File: config.mk
export PLATFORM = asap7
export DESIGN_NAME = ir_cmd_decoder
export DESIGN_NICKNAME = d
export VERILOG_FILES = /design/src/rtl/ir_cmd_decoder.sv
export SDC_FILE = /design/constraint.sdc
export NUM_CORES = 1
export LEC_CHECK = 0
export BUFFER_PORTS_ARGS = -buffer_cell BUFx2_ASAP7_75t_R
export CORE_MARGIN = 1.2
export CORE_UTILIZATION = 40
export CORNER = BC
export CTS_CLUSTER_DIAMETER = 20
export DETAILED_ROUTE_END_ITERATION = 12
export PLACE_DENSITY = 0.65
export RECOVER_POWER = 25
export SLEW_MARGIN = 20
export SYNTH_ARGS = -nofsm -noshare
export SYNTH_HDL_FRONTEND = slang
export SYNTH_SLANG_ARGS = --single-unit
File: constraint.sdc
# times in ps, capacitances in fF
create_clock -name CLOCK_50 -period 270 [get_ports CLOCK_50]
set_input_delay 27 -clock CLOCK_50 [delete_from_list [all_inputs] [get_ports CLOCK_50]]
set_output_delay 27 -clock CLOCK_50 [all_outputs]
set_load 3 [all_outputs]
File: src/rtl/ir_cmd_decoder.sv
// ir_cmd_decoder: turns raw NEC words into game commands.
// Each new key is decoded once. ENTER/MENU become one-cycle pulses.
// Directions go through a 2-deep queue that is drained one entry per game tick.
// Redundant turns and 180-degree reversals are rejected against the queue tail.
module ir_cmd_decoder #(
   parameter logic [31:0] UP    = 32'h20DF6A95,
   parameter logic [31:0] DOWN  = 32'h20DFEA15,
   parameter logic [31:0] LEFT  = 32'h20DF1AE5,
   parameter logic [31:0] RIGHT = 32'h20DF9A65,
   parameter logic [31:0] ENTER = 32'h20DF5AA5,
   parameter logic [31:0] MENU  = 32'h20DFC23D
) (
   input  logic        CLOCK_50,
   input  logic        reset,
   input  logic [31:0] word,
   input  logic        word_stb,
   input  logic        game_tick,
   input  logic        restart,
   output logic [1:0]  dir,
   output logic        dir_changed,
   output logic        enter_pulse,
   output logic        menu_pulse,
   output logic [1:0]  q_count,
   output logic [7:0]  drop_count
);

   logic [31:0] word_q;
   logic [1:0]  q0, q1;          // q0 = head (next to commit), q1 = second entry
   logic [1:0]  q0_n, q1_n, cnt_n;
   logic        new_key, is_dir;
   logic [1:0]  d_code, tail;
   logic        pop, rej, full_drop, push, drop;

   // A held word is one event; word_stb lets a repeated key count again.
   assign new_key = (word != word_q) || word_stb;

   // Map the incoming word to a direction code, if it is one.
   always_comb begin
      is_dir = 1'b1;
      d_code = 2'b00;
      if (word == UP)         d_code = 2'b00;
      else if (word == DOWN)  d_code = 2'b01;
      else if (word == LEFT)  d_code = 2'b10;
      else if (word == RIGHT) d_code = 2'b11;
      else                    is_dir = 1'b0;
   end

   // The tail is sampled before any same-cycle pop, so a push with one entry
   // queued is compared against the entry currently being committed.
   assign tail      = (q_count == 2'd0) ? dir : ((q_count == 2'd1) ? q0 : q1);
   assign pop       = game_tick && (q_count != 2'd0);
   assign rej       = (d_code == tail) || (d_code == (tail ^ 2'b01));
   assign full_drop = (q_count == 2'd2) && !pop;
   assign push      = new_key && is_dir && !rej && !full_drop;
   assign drop      = new_key && is_dir && (rej || full_drop);

   // Next queue contents from the push/pop combination.
   always_comb begin
      q0_n  = q0;
      q1_n  = q1;
      cnt_n = q_count;
      case ({push, pop})
         2'b10: begin
            if (q_count == 2'd0) q0_n = d_code;
            else                 q1_n = d_code;
            cnt_n = q_count + 2'd1;
         end
         2'b01: begin
            q0_n  = q1;
            cnt_n = q_count - 2'd1;
         end
         2'b11: begin
            if (q_count == 2'd1) begin
               q0_n = d_code;
            end else begin
               q0_n = q1;
               q1_n = d_code;
            end
         end
         default: ;
      endcase
   end

   // Registered state and outputs; restart overrides queue actions but not key pulses.
   always_ff @(posedge CLOCK_50) begin
      if (reset) begin
         word_q      <= 32'd0;
         q0          <= 2'b00;
         q1          <= 2'b00;
         q_count     <= 2'd0;
         dir         <= 2'b11;
         dir_changed <= 1'b0;
         enter_pulse <= 1'b0;
         menu_pulse  <= 1'b0;
         drop_count  <= 8'd0;
      end else begin
         if (new_key) word_q <= word;
         enter_pulse <= new_key && (word == ENTER);
         menu_pulse  <= new_key && (word == MENU);
         if (restart) begin
            q_count     <= 2'd0;
            dir         <= 2'b11;
            dir_changed <= 1'b0;
         end else begin
            q0          <= q0_n;
            q1          <= q1_n;
            q_count     <= cnt_n;
            dir_changed <= pop;
            if (pop) dir <= q0;
            if (drop && (drop_count != 8'hFF)) drop_count <= drop_count + 8'd1;
         end
      end
   end

endmodule

Word level (Yosys, flattened, before mapping)
Index checks and enable logic that the tools add are counted.
Word-level totals
  input port bits: 37
  logic and storage cells: 73
  bits in registers: 51
Cells by class
  equal/unequal tests: 18
  muxes and demuxes: 17
  reductions and logical operators: 24
  bitwise operators: 2
  add/subtract/negate cells: 3
Operators with widths (number)
  32-bit by 30-bit equality test with 1-bit output (second input constant): 6
  32-bit != test: 1
  2-bit two-way mux: 10
  1-bit logical AND: 9
  8-bit by 1-bit adder with 8-bit output (second input constant): 1
  8-bit != test (second input constant): 1
  2-bit one-hot mux with 2 select lines: 2
  2-bit equality test (second input constant): 3
  2-bit != test (second input constant): 3
  2-bit one-hot mux with 3 select lines: 1
  2-bit nonzero test: 3
  2-bit by 1-bit equality test with 1-bit output (second input constant): 2
  2-bit equality test: 2
  1-bit two-way mux: 4
  4-bit AND reduction: 1
  1-bit zero test: 3
  1-bit logical OR: 3
  3-bit AND reduction: 1
  3-bit nonzero test: 1
  2-bit by 1-bit adder with 2-bit output (second input constant): 1
  2-bit zero test: 1
  1-bit inverter: 2
  2-bit AND reduction: 1
  2-bit OR reduction: 1
  2-bit by 1-bit subtractor with 2-bit output (second input constant): 1

Longest topological paths before layout
Gate-level depths: netlist (run 1).
  word-level depth: 13
  gate-level depth with buffers: 10
  gate-level depth less buffers: 8

Least setup slack after synthesis (run 1)
No wires, ideal clock.
  path type: in2reg
  start point: in word[30]
  end point: reg drop_count[6]
  setup slack: 19.6 ps
  stages: 10
  path buffers: 2
  data arrival time: 235.8 ps
  library setup time: 14.6 ps
  path through: OR4x1 OR4x1 OR5x1 BUFx6f NOR3x2 OAI21x1 OR3x2 BUFx6f OR3x1 AOI21x1
Between the ends
  cells in the longest elaborated chain, start to end: 11
  elaborated cells on any way between the ends: 22
  classes of those cells: 7 x eq/ne; 8 x mux; 7 x reduce/logical
Ends and longest elaborated chain
  start: declaration: RTL line 15  | input logic [31:0] word,
  32-bit by 30-bit equality test with 1-bit output: RTL line 44  | else if (word == RIGHT) d_code = 2'b11;
  2-bit two-way mux: RTL line 44
  2-bit two-way mux: RTL line 43  | else if (word == LEFT) d_code = 2'b10;
  2-bit two-way mux: RTL line 42  | else if (word == DOWN) d_code = 2'b01;
  2-bit two-way mux: RTL line 41  | if (word == UP) d_code = 2'b00;
  2-bit equality test: RTL line 52  | assign rej = (d_code == tail) || (d_code == (tail ^ 2'b01));
  1-bit logical OR: RTL line 52
  1-bit logical OR: RTL line 55  | assign drop = new_key && is_dir && (rej || full_drop);
  1-bit logical AND (*): RTL line 55
  1-bit logical AND (*): RTL line 110  | if (drop && (drop_count != 8'hFF)) drop_count <= drop_count + 8'd1;
  2-bit AND reduction (no line) (*)
  end signal: assignment: RTL line 110
  end: declaration: RTL line 24  | output logic [7:0] drop_count
Every way passes the cells marked *; elsewhere a longest branch is shown, timed or not.
A chain may end at the register's enable or synchronous reset.

Worst setup path in the final report (run 1)
  start point: reg word_q[26]
  end point: reg q0[0]
Between the ends
  cells in the longest elaborated chain, start to end: 8
  elaborated cells on any way between the ends: 12
  classes of those cells: 5 x eq/ne; 1 x mux; 6 x reduce/logical
Ends and longest elaborated chain
  start: declaration: RTL line 27  | logic [31:0] word_q;
  start signal: assignment: RTL line 97  | if (new_key) word_q <= word;
  32-bit != test (*): RTL line 35  | assign new_key = (word != word_q) || word_stb;
  1-bit logical OR (*): RTL line 35
  1-bit logical AND (*) (3 in series): RTL line 54  | assign push = new_key && is_dir && !rej && !full_drop;
  2-bit equality test / 2-bit by 1-bit equality test with 1-bit output (equally long branches): RTL line 62  | case ({push, pop})
  2-bit != test (no line) / 3-bit nonzero test (equally long branches)
  3-bit AND reduction (no line)
  end signal: assignment: RTL line 105  | q0 <= q0_n;
  end: declaration: RTL line 28  | logic [1:0] q0, q1;
Marks and branches as above.

==> results of run 1 <==
==> state kept, by name (all words and copies together) (netlist names) <==
register     flops
dir_changed      1
word_q          32
q_count          2
q1               2
menu_pulse       1
q0               2
dir              2
enter_pulse      1
drop_count       8
==> cell families (layout without fill, tap and decap cells) <==
kind of cell / Yosys count / count (layout) / share of synthesized area
compound gates: 42 / 42 / 0.122
buf+inv: 53 / 126 / 0.0693
xor+xnor: 31 / 31 / 0.124
simple gates: 132 / 132 / 0.317
flops: 51 / 51 / 0.368
==> metal layers <==
layer | vias to the layer above | GRT usage | wire length [um]
M1 | 1184 | - | -
M2 | 1489 | 0.143 | 332
M3 | 121 | 0.117 | 337
M4 | 35 | 0.0157 | 44
M5 | 0 | 0.0243 | 39
M6 | 0 | 0 | 0
M7 | - | 0 | 0
==> area by class of cell <==
| class | instances | area, sq um |
|---|---|---|
| clock buffers | 7 | 0.714 |
| fillers | 549 | 49.0 |
| inverters | 42 | 1.84 |
| multi-input cells | 205 | 22.7 |
| flip-flops and latches | 51 | 14.9 |
| well taps | 72 | 2.10 |
| repair buffers | 77 | 5.85 |
==> synth_stat cells, drive strengths merged <==
| cell | count |
|---|---|
| AO21 | 10 |
| AOI221 | 2 |
| OAI22 | 1 |
| AO221 | 3 |
| AND5 | 3 |
| OR5 | 8 |
| DFFHQN | 51 |
| NAND2 | 11 |
| AOI21 | 7 |
| OR2 | 5 |
| AND3 | 4 |
| OAI21 | 9 |
| OA211 | 4 |
| INV | 42 |
| XNOR2 | 31 |
| NOR2 | 12 |
| AO22 | 1 |
| AND4 | 8 |
| OR4 | 15 |
| NAND3 | 2 |
| BUF | 11 |
| NOR3 | 3 |
| AND2 | 42 |
| OR3 | 19 |
| AOI211 | 1 |
| OA21 | 3 |
| AO32 | 1 |
==> cell usage in the layout (no fill, tap or decap) <==
master,instances
NOR2x1,12
AOI211x1,1
AND4x1,8
OR3x2,2
OR4x2,1
BUFx3,11
XNOR2x2,30
XNOR2x1,1
NOR3x2,1
AND5x1,3
NAND3x1,2
OR2x2,5
DFFHQNx1,51
AO32x1,1
BUFx12,1
BUFx6f,1
INVx1,42
AO221x1,3
AOI21x1,7
AOI221x1,2
OA211x2,4
BUFx2,70
OR5x1,8
AO22x1,1
AND2x2,42
AO21x1,10
NOR3x1,2
OR3x4,1
OR3x1,16
BUFx4f,1
NAND2x1,11
AND3x1,4
OR4x1,14
OA21x2,3
OAI22x1,1
OAI21x1,9
==> worst reg2reg max path: cells and delay by family, from the launching register on <==
family                 cells  stage delay, ps
and+or+nand+nor            4             112
DFF                        1              44
AOI/OAI and AO/OA          4              71
buffers and inverters      1              19
==> path summary, 6_finish.rpt <==
path,startpoint,to,slack (ps),depth (start not counted)
min reg2reg,drop_count[7],drop_count[7],40,1
max,word_q[26],q0[0],11,9
min,word[27],word_q[27],2,2
max reg2reg,word_q[26],q0[0],11,9
==> power by group <==
group          total [W]  internal (W)  switching, W
sequential      0.000293      0.000289    0.00000436
combinational  0.0000883     0.0000519     0.0000364
clock           0.000147     0.0000595     0.0000880
total           0.000529      0.000400      0.000129
==> metrics by stage <==
stage | worst slack (ps) | hold slack (ps) | utilization | area, sq um | total power (W)
after floorplan | 19.6 | 29.8 | - | 40.4 | 0.000360
after global placement | 4.88 | 39.1 | 0.478 | 46.4 | 0.000388
after detailed placement | 3.31 | 39.4 | 0.478 | 46.4 | 0.000388
after CTS | 14.7 | 0.126 | 0.495 | 48.1 | 0.000532
after global routing | 7.99 | 0.0754 | 0.495 | 48.1 | 0.000542
final | 11.0 | 1.67 | 0.495 | 48.1 | 0.000529
==> timing repair <==
| item | in CTS | in global routing |
|---|---|---|
| hold endpoints to repair | 13 | 0 |
| endpoints found under the setup margin | 0 | 0 |
| hold buffers | 13 | 0 |
==> flow_metrics.py, run 1 <==
metrics = {
    "outcome": {
        "status": "complete, no violations",
    },
    "floorplanning": {
        "row_count": 36,
        "die_area_sq_um": 155,
        "core-area_sq_um": 97.1,
        "die_x_um": 12.4,
        "die_h_um": 12.4,
        "io_pins": 52,
        "start_util": 0.416,
    },
    "route": {
        "final_antenna_net_count": 0,
        "dr.pass1.iters": 3,
        "drc_errors": 0,
        "wirelength_um": 754,
        "vias": 2829,
        "via_per_inst": 6.23,
        "drt_iter0_drc": 43,
        "wl_per_cell_um": 1.66,
    },
    "synth": {
        "synth_warnings": 1,
        "seq_area_frac_synth": 0.368,
        "synth_top_area_share": 0.368,
        "synth_seq_cells": 51,
        "avgSynthCellArea_sq_um": 0.131,
        "ys_types": 34,
        "synth_area_sq_um": 40.4,
        "synth.area.top_cells": "DFFHQNx1, XNOR2x2, AND2x2, INVx1, OR4x1",
        "synth_nets": 346,
        "synth_cells": 309,
        "synth_area_leader_cell": "DFFHQNx1",
    },
    "placement": {
        "dp.cells": 434,
        "place.gp.congestion": 0.588,
        "portBuffers": 51,
        "hpwlAfterDp_um": 607,
    },
    "timing": {
        "slew_violations": 0,
        "period_needed_ps": 259,
        "tightest_slew_ps": 83.5,
        "finalSetupViolations": 0,
        "fin_skew_ps": 4.56,
        "slew_headroom": 0.739,
        "rsz0062_at_grt": "no",
        "setup_tns_ps": 0,
        "fin_crit_sh": 0.959,
        "hold_viol_final": 0,
        "fmax_ghz": 3.86,
    },
    "worst_setup_path": {
        "required_ps": 299,
        "path_cells": "AO22x1 > OR5x1 > OR4x1 > OR4x2 > OAI21x1 > BUFx3 > NOR2x1 > AO32x1 > AOI221x1",
        "critPathMaxFanout": 5,
        "start_kind": "flip-flop",
        "crit_family": "simple AND/OR/NAND/NOR gates",
        "slowest_stage": "DFFHQNx1",
        "crit_type": "flip-flop to flip-flop",
        "endpoint_kind": "flip-flop",
        "slowest_delay_ps": 44,
        "worst-path-buf-inv": 1,
        "worstPathArrival_ps": 288,
    },
    "final_layout": {
        "diodes": 0,
        "layout.cells.non_filler": 454,
        "fin_nets": 419,
        "syn_to_final_growth_pct": 19.1,
        "layout-drive-gt1-share": 0.453,
    },
    "clock_network": {
        "tritoncts": "built",
        "path_clk_slew_ps": 33,
        "clock_latency_ps": 42,
        "cts_sinks": 51,
        "ctsResizeCount": 0,
        "ctsRootBufferMaster": "BUFx2",
        "cts_max_level": 2,
        "cts_setup_buffers": 0,
        "clockBufferDepth": 2,
        "cts_made_buffers": 5,
    },
    "global_route": {
        "overflow": 0,
        "grt_max_degree": 34,
        "grt_pass1_wl_um": 1240,
        "grt_usage": 0.0614,
        "grt_pass1_vias": 2725,
    },
    "min_path": {
        "worst_hold_path_type": "primary input to flip-flop",
    },
    "power_and_ir_drop": {
        "irDropWorstVdd_mv": 2.99,
        "power_density_nw_per_um2": 11000,
        "leakage_nw": 31.4,
    },
    "flow_run": {
        "max_cap_violations": 0,
    },
}
Power figures use the tool's default switching activity.
==> run 2, diff against run 1 <==
--- a/config.mk
+++ b/config.mk
@@ -11,9 +11,10 @@
 export CORNER = BC
 export CTS_CLUSTER_DIAMETER = 20
 export DETAILED_ROUTE_END_ITERATION = 12
+export MAX_ROUTING_LAYER = M5
 export PLACE_DENSITY = 0.65
 export RECOVER_POWER = 25
-export SLEW_MARGIN = 20
 export SYNTH_ARGS = -nofsm -noshare
 export SYNTH_HDL_FRONTEND = slang
 export SYNTH_SLANG_ARGS = --single-unit
+export TNS_END_PERCENT = 30
==> flow_metrics.py, run 2 (same netlist as run 1, synthesis figures left out) <==
metrics = {
    "power_and_ir_drop": {
        "irDropWorstVdd_mv": 3.86,
        "leakage_nw": 32.6,
        "p_total_w": 0.000583,
        "power_density_nw_per_um2": 11800,
    },
    "clock_network": {
        "cts_made_buffers": 5,
        "cts_hold_buf": 23,
        "path_clk_slew_ps": 34,
        "cts_max_level": 2,
        "tritoncts": "built",
        "cts_sinks": 51,
        "ctsResizeCount": 0,
        "cts_setup_buffers": 0,
        "clock_latency_ps": 43,
        "clockBufferDepth": 2,
        "ctsRootBufferMaster": "BUFx2",
    },
    "placement": {
        "postPlaceCellArea_sq_um": 46.5,
        "place.gp.congestion": 0.648,
        "hpwlAfterDp_um": 602,
        "portBuffers": 51,
        "dp.cells": 435,
        "dp_slack_ps": 2.85,
    },
    "worst_setup_path": {
        "crit_family": "simple AND/OR/NAND/NOR gates",
        "rr_startpoint": "word_q[26]",
        "r2r-end": "q0[0]",
        "path_cells": "AO22x1 > OR5x1 > OR4x1 > OR4x2 > OAI21x1 > BUFx3 > NOR2x1 > AO32x1 > AOI221x1",
        "path_depth": 9,
        "critPathMaxFanout": 5,
        "slowest_stage": "DFFHQNx1",
        "crit_type": "flip-flop to flip-flop",
        "r2r_slack_ps": 13,
        "slowest_delay_ps": 44,
        "worstPathArrival_ps": 287,
        "start_kind": "flip-flop",
        "reg2reg_depth": 9,
        "worst-path-buf-inv": 1,
        "required_ps": 300,
        "endpoint_kind": "flip-flop",
    },
    "route": {
        "drt_iter0_drc": 59,
        "vias": 2859,
        "wl_m3_um": 350,
        "wirelength_um": 754,
        "drc_errors": 0,
        "dr.pass1.iters": 4,
        "final_antenna_net_count": 0,
        "wl_per_cell_um": 1.61,
        "wl_m4_um": 48,
        "drt-m2-wl_um": 319,
        "via_per_inst": 6.10,
    },
    "min_path": {
        "min_from": "word[14]",
        "holdPathStages": 2,
        "hold_path_end": "word_q[14]",
        "worst_hold_path_type": "primary input to flip-flop",
    },
    "global_route": {
        "overflow": 0,
        "grt_usage": 0.0812,
        "grt_max_degree": 34,
        "grt_pass1_wl_um": 1250,
        "grt_pass1_vias": 2775,
    },
    "final_layout": {
        "fin_nets": 433,
        "final_common_cell": "BUFx2",
        "num-fill-cells": 542,
        "stdcell_area_sq_um": 49.5,
        "layout.cells.non_filler": 469,
        "final_cell_mix": "BUFx2, DFFHQNx1, INVx1, AND2x2, XNOR2x2",
        "reg.largest.list": "word_q (32), drop_count (8)",
        "diodes": 0,
        "syn_to_final_growth_pct": 22.6,
        "layout-drive-gt1-share": 0.474,
        "regMostFlops": "word_q",
        "largest_reg_flops": 32,
    },
    "timing": {
        "slew_violations": 0,
        "tightest_slew_ps": 82.7,
        "finalSetupViolations": 0,
        "layout_setup_ws_ps": 13.2,
        "fin_skew_ps": 4.35,
        "fin_crit_sh": 0.951,
        "rsz0062_at_grt": "no",
        "slew_headroom": 0.742,
        "hold_viol_final": 0,
        "setup_tns_ps": 0,
        "period_needed_ps": 257,
        "fmax_ghz": 3.89,
    },
    "flow_run": {
        "max_cap_violations": 0,
    },
    "floorplanning": {
        "row_count": 36,
        "core-area_sq_um": 97.1,
        "io_pins": 52,
        "start_util": 0.416,
        "die_x_um": 12.4,
        "die_area_sq_um": 155,
        "die_h_um": 12.4,
    },
    "outcome": {
        "status": "complete, no violations",
    },
}
## run 2: changes by cell type in the layout (fill, tap and decap cells not counted)
cell,before,now
BUFx2,70,84
BUFx24,0,1
BUFx4f,1,0
BUFx3,11,12
## run 2: cell type report
cell class                 instances  area (sq um)  share of cell area
multi-input combinational        205          22.7               0.459
timing repair buffer              91          6.88               0.139
inverter                          42          1.84              0.0371
sequential                        51          14.9               0.300
clock buffer                       8          1.11              0.0224
tap                               72          2.10              0.0424
## run 2: layer usage
metal | vias up | GRT usage | share of wire
M7 | - | - | 0
M6 | 0 | - | 0
M5 | 0 | 0.0251 | 0.046
M4 | 35 | 0.0168 | 0.064
M3 | 119 | 0.119 | 0.46
M2 | 1491 | 0.143 | 0.42
M1 | 1214 | - | -
## run 2: worst max-delay path by stage
stage	start	endpoint	slack, ps
2_1_floorplan	word[30]	drop_count[6]	20
3_3_place_gp	word[30]	drop_count[3]	5
3_5_place_dp	word[30]	drop_count[3]	3
4_1_cts	word_q[8]	q_count[1]	14
5_1_grt	word_q[26]	q_count[1]	6
6_report	word_q[26]	q0[0]	13
## run 2: power by group
part           switching [W]  internal (W)  total (W)  leakage [nW]
clock              0.0000928      0.000105   0.000197         0.946
combinational      0.0000373     0.0000550  0.0000923          23.5
sequential        0.00000432      0.000289   0.000293          8.16
total               0.000134      0.000449   0.000583          32.6
## run 2: through the flow
step                      hold WS [ps]  utilization
final                             3.07        0.510
after global routing            0.0510        0.510
after CTS                        0.131        0.508
after detailed placement          39.4        0.479
after global placement            39.1        0.479
after floorplan                   29.8            -
## run 2: worst register-to-register path: cells and delay by family, from the launching register on
kind            cells  stage delay, ps
simple gates        4             109
compound gates      4              71
flops               1              44
buf+inv             1              19
==> run 3, diff against run 2 <==
--- a/config.mk
+++ b/config.mk
@@ -6,6 +6,7 @@
 export NUM_CORES = 1
 export LEC_CHECK = 0
 export BUFFER_PORTS_ARGS = -buffer_cell BUFx2_ASAP7_75t_R
+export CORE_ASPECT_RATIO = 1.25
 export CORE_MARGIN = 1.2
 export CORE_UTILIZATION = 40
 export CORNER = BC
==> flow_metrics.py, run 3 (same netlist as run 1, synthesis figures left out) <==
metrics = {
    "final_layout": {
        "layout.cells.non_filler": 471,
        "num-fill-cells": 538,
        "regMostFlops": "word_q",
        "fin_nets": 426,
        "final_util": 0.495,
        "final_cell_mix": "BUFx2, DFFHQNx1, INVx1, AND2x2, XNOR2x2",
        "largest_reg_flops": 32,
        "final_common_cell": "BUFx2",
        "layout-drive-gt1-share": 0.463,
        "syn_to_final_growth_pct": 20.9,
        "reg.largest.list": "word_q (32), drop_count (8)",
        "diodes": 0,
    },
    "worst_setup_path": {
        "path_cells": "AO22x1 > OR5x1 > OR4x1 > OR4x2 > OAI21x1 > BUFx3 > NOR2x1 > AO32x1 > AOI221x1",
        "crit_type": "flip-flop to flip-flop",
        "crit_family": "simple AND/OR/NAND/NOR gates",
        "slowest_stage": "DFFHQNx1",
        "start_kind": "flip-flop",
        "critPathMaxFanout": 5,
        "worst-path-buf-inv": 1,
        "worstPathArrival_ps": 283,
        "required_ps": 302,
        "endpoint_kind": "flip-flop",
        "r2r_slack_ps": 19,
        "slowest_delay_ps": 42,
    },
    "timing": {
        "period_needed_ps": 251,
        "slew_violations": 0,
        "whs_ps": 0.117,
        "fmax_ghz": 3.98,
        "setup_tns_ps": 0,
        "finalSetupViolations": 0,
        "rsz0062_at_grt": "no",
        "fin_crit_sh": 0.930,
        "hold_viol_final": 0,
        "fin_skew_ps": 3.10,
        "tightest_slew_ps": 67.9,
        "slew_headroom": 0.788,
    },
    "route": {
        "drt-m2-wl_um": 286,
        "dr.pass1.iters": 3,
        "wirelength_um": 752,
        "wl_m3_um": 390,
        "drt_iter0_drc": 68,
        "via_per_inst": 5.93,
        "vias": 2794,
        "wl_per_cell_um": 1.60,
        "final_antenna_net_count": 0,
        "wl_m4_um": 41,
        "drc_errors": 0,
        "top_layer": "M5",
    },
    "clock_network": {
        "cts_hold_buf": 13,
        "cts_made_buffers": 5,
        "ctsResizeCount": 0,
        "path_clk_slew_ps": 21,
        "cts_max_level": 2,
        "clock_latency_ps": 44,
        "clockBufferDepth": 2,
        "tritoncts": "built",
        "cts_setup_buffers": 0,
        "cts_sinks": 51,
        "ctsRootBufferMaster": "BUFx4",
    },
    "floorplanning": {
        "die_h_um": 13.6,
        "start_util": 0.409,
        "die_x_um": 11.4,
        "die_area_sq_um": 155,
        "core-area_sq_um": 98.6,
        "io_pins": 52,
        "row_count": 41,
    },
    "global_route": {
        "overflow": 0,
        "grt_pass1_vias": 2854,
        "grt_usage": 0.0808,
        "grt_max_degree": 28,
        "grt_pass1_wl_um": 1240,
    },
    "placement": {
        "hpwlAfterDp_um": 618,
        "dp.cells": 444,
        "portBuffers": 51,
        "place.gp.congestion": 0.591,
    },
    "power_and_ir_drop": {
        "power_density_nw_per_um2": 10700,
        "irDropWorstVdd_mv": 3.90,
        "p_total_w": 0.000523,
        "leakage_nw": 31.8,
    },
    "flow_run": {
        "max_cap_violations": 0,
    },
    "min_path": {
        "worst_hold_path_type": "primary input to flip-flop",
    },
    "outcome": {
        "status": "complete, no violations",
    },
}
==> run 3: final timing paths <==
path,startpoint,endpoint,cells past startpoint
setup reg to reg,word_q[26],q0[0],9
setup / recovery,word_q[26],q0[0],9
hold reg to reg,drop_count[7],drop_count[7],1
hold / removal,word[13],word_q[13],2
==> run 3: metrics by stage <==
step                      worst slack (ps)  cell area (sq um)
after floorplan                       19.6               40.4
after global placement                7.14               46.7
after detailed placement              6.60               46.7
after CTS                             17.6               48.3
after global routing                  8.49               48.8
final                                 18.8               48.8
==> run 3: cell type report <==
cell class	instances	area [sq um]	area share
clock inverters	1	0.0729	0.00149
repair buffers	84	6.36	0.130
well taps	82	2.39	0.0490
clock buffers	6	0.583	0.0119
multi-input cells	205	22.7	0.465
inverters	42	1.84	0.0376
flip-flops and latches	51	14.9	0.305
==> run 3: worst reg2reg max path: stages (launching register included) <==
cell	delay [ps]
DFFHQNx1	42
AO22x1	21
OR5x1	28
OR4x1	28
OR4x2	35
OAI21x1	10
BUFx3	19
NOR2x1	17
AO32x1	28
AOI221x1	11
==> run 3: routing by layer <==
| layer | track usage | vias to the layer above |
|---|---|---|
| M3 | 0.133 | 101 |
| M1 | - | 1198 |
| M7 | - | - |
| M2 | 0.125 | 1470 |
| M6 | - | 0 |
| M5 | 0.0210 | 0 |
| M4 | 0.0202 | 25 |
==> run 3: power by group <==
group	internal, W	switching [W]	total [W]
Combinational	0.0000531	0.0000368	0.0000899
Clock	0.0000516	0.0000881	0.000140
Sequential	0.000289	0.00000437	0.000293
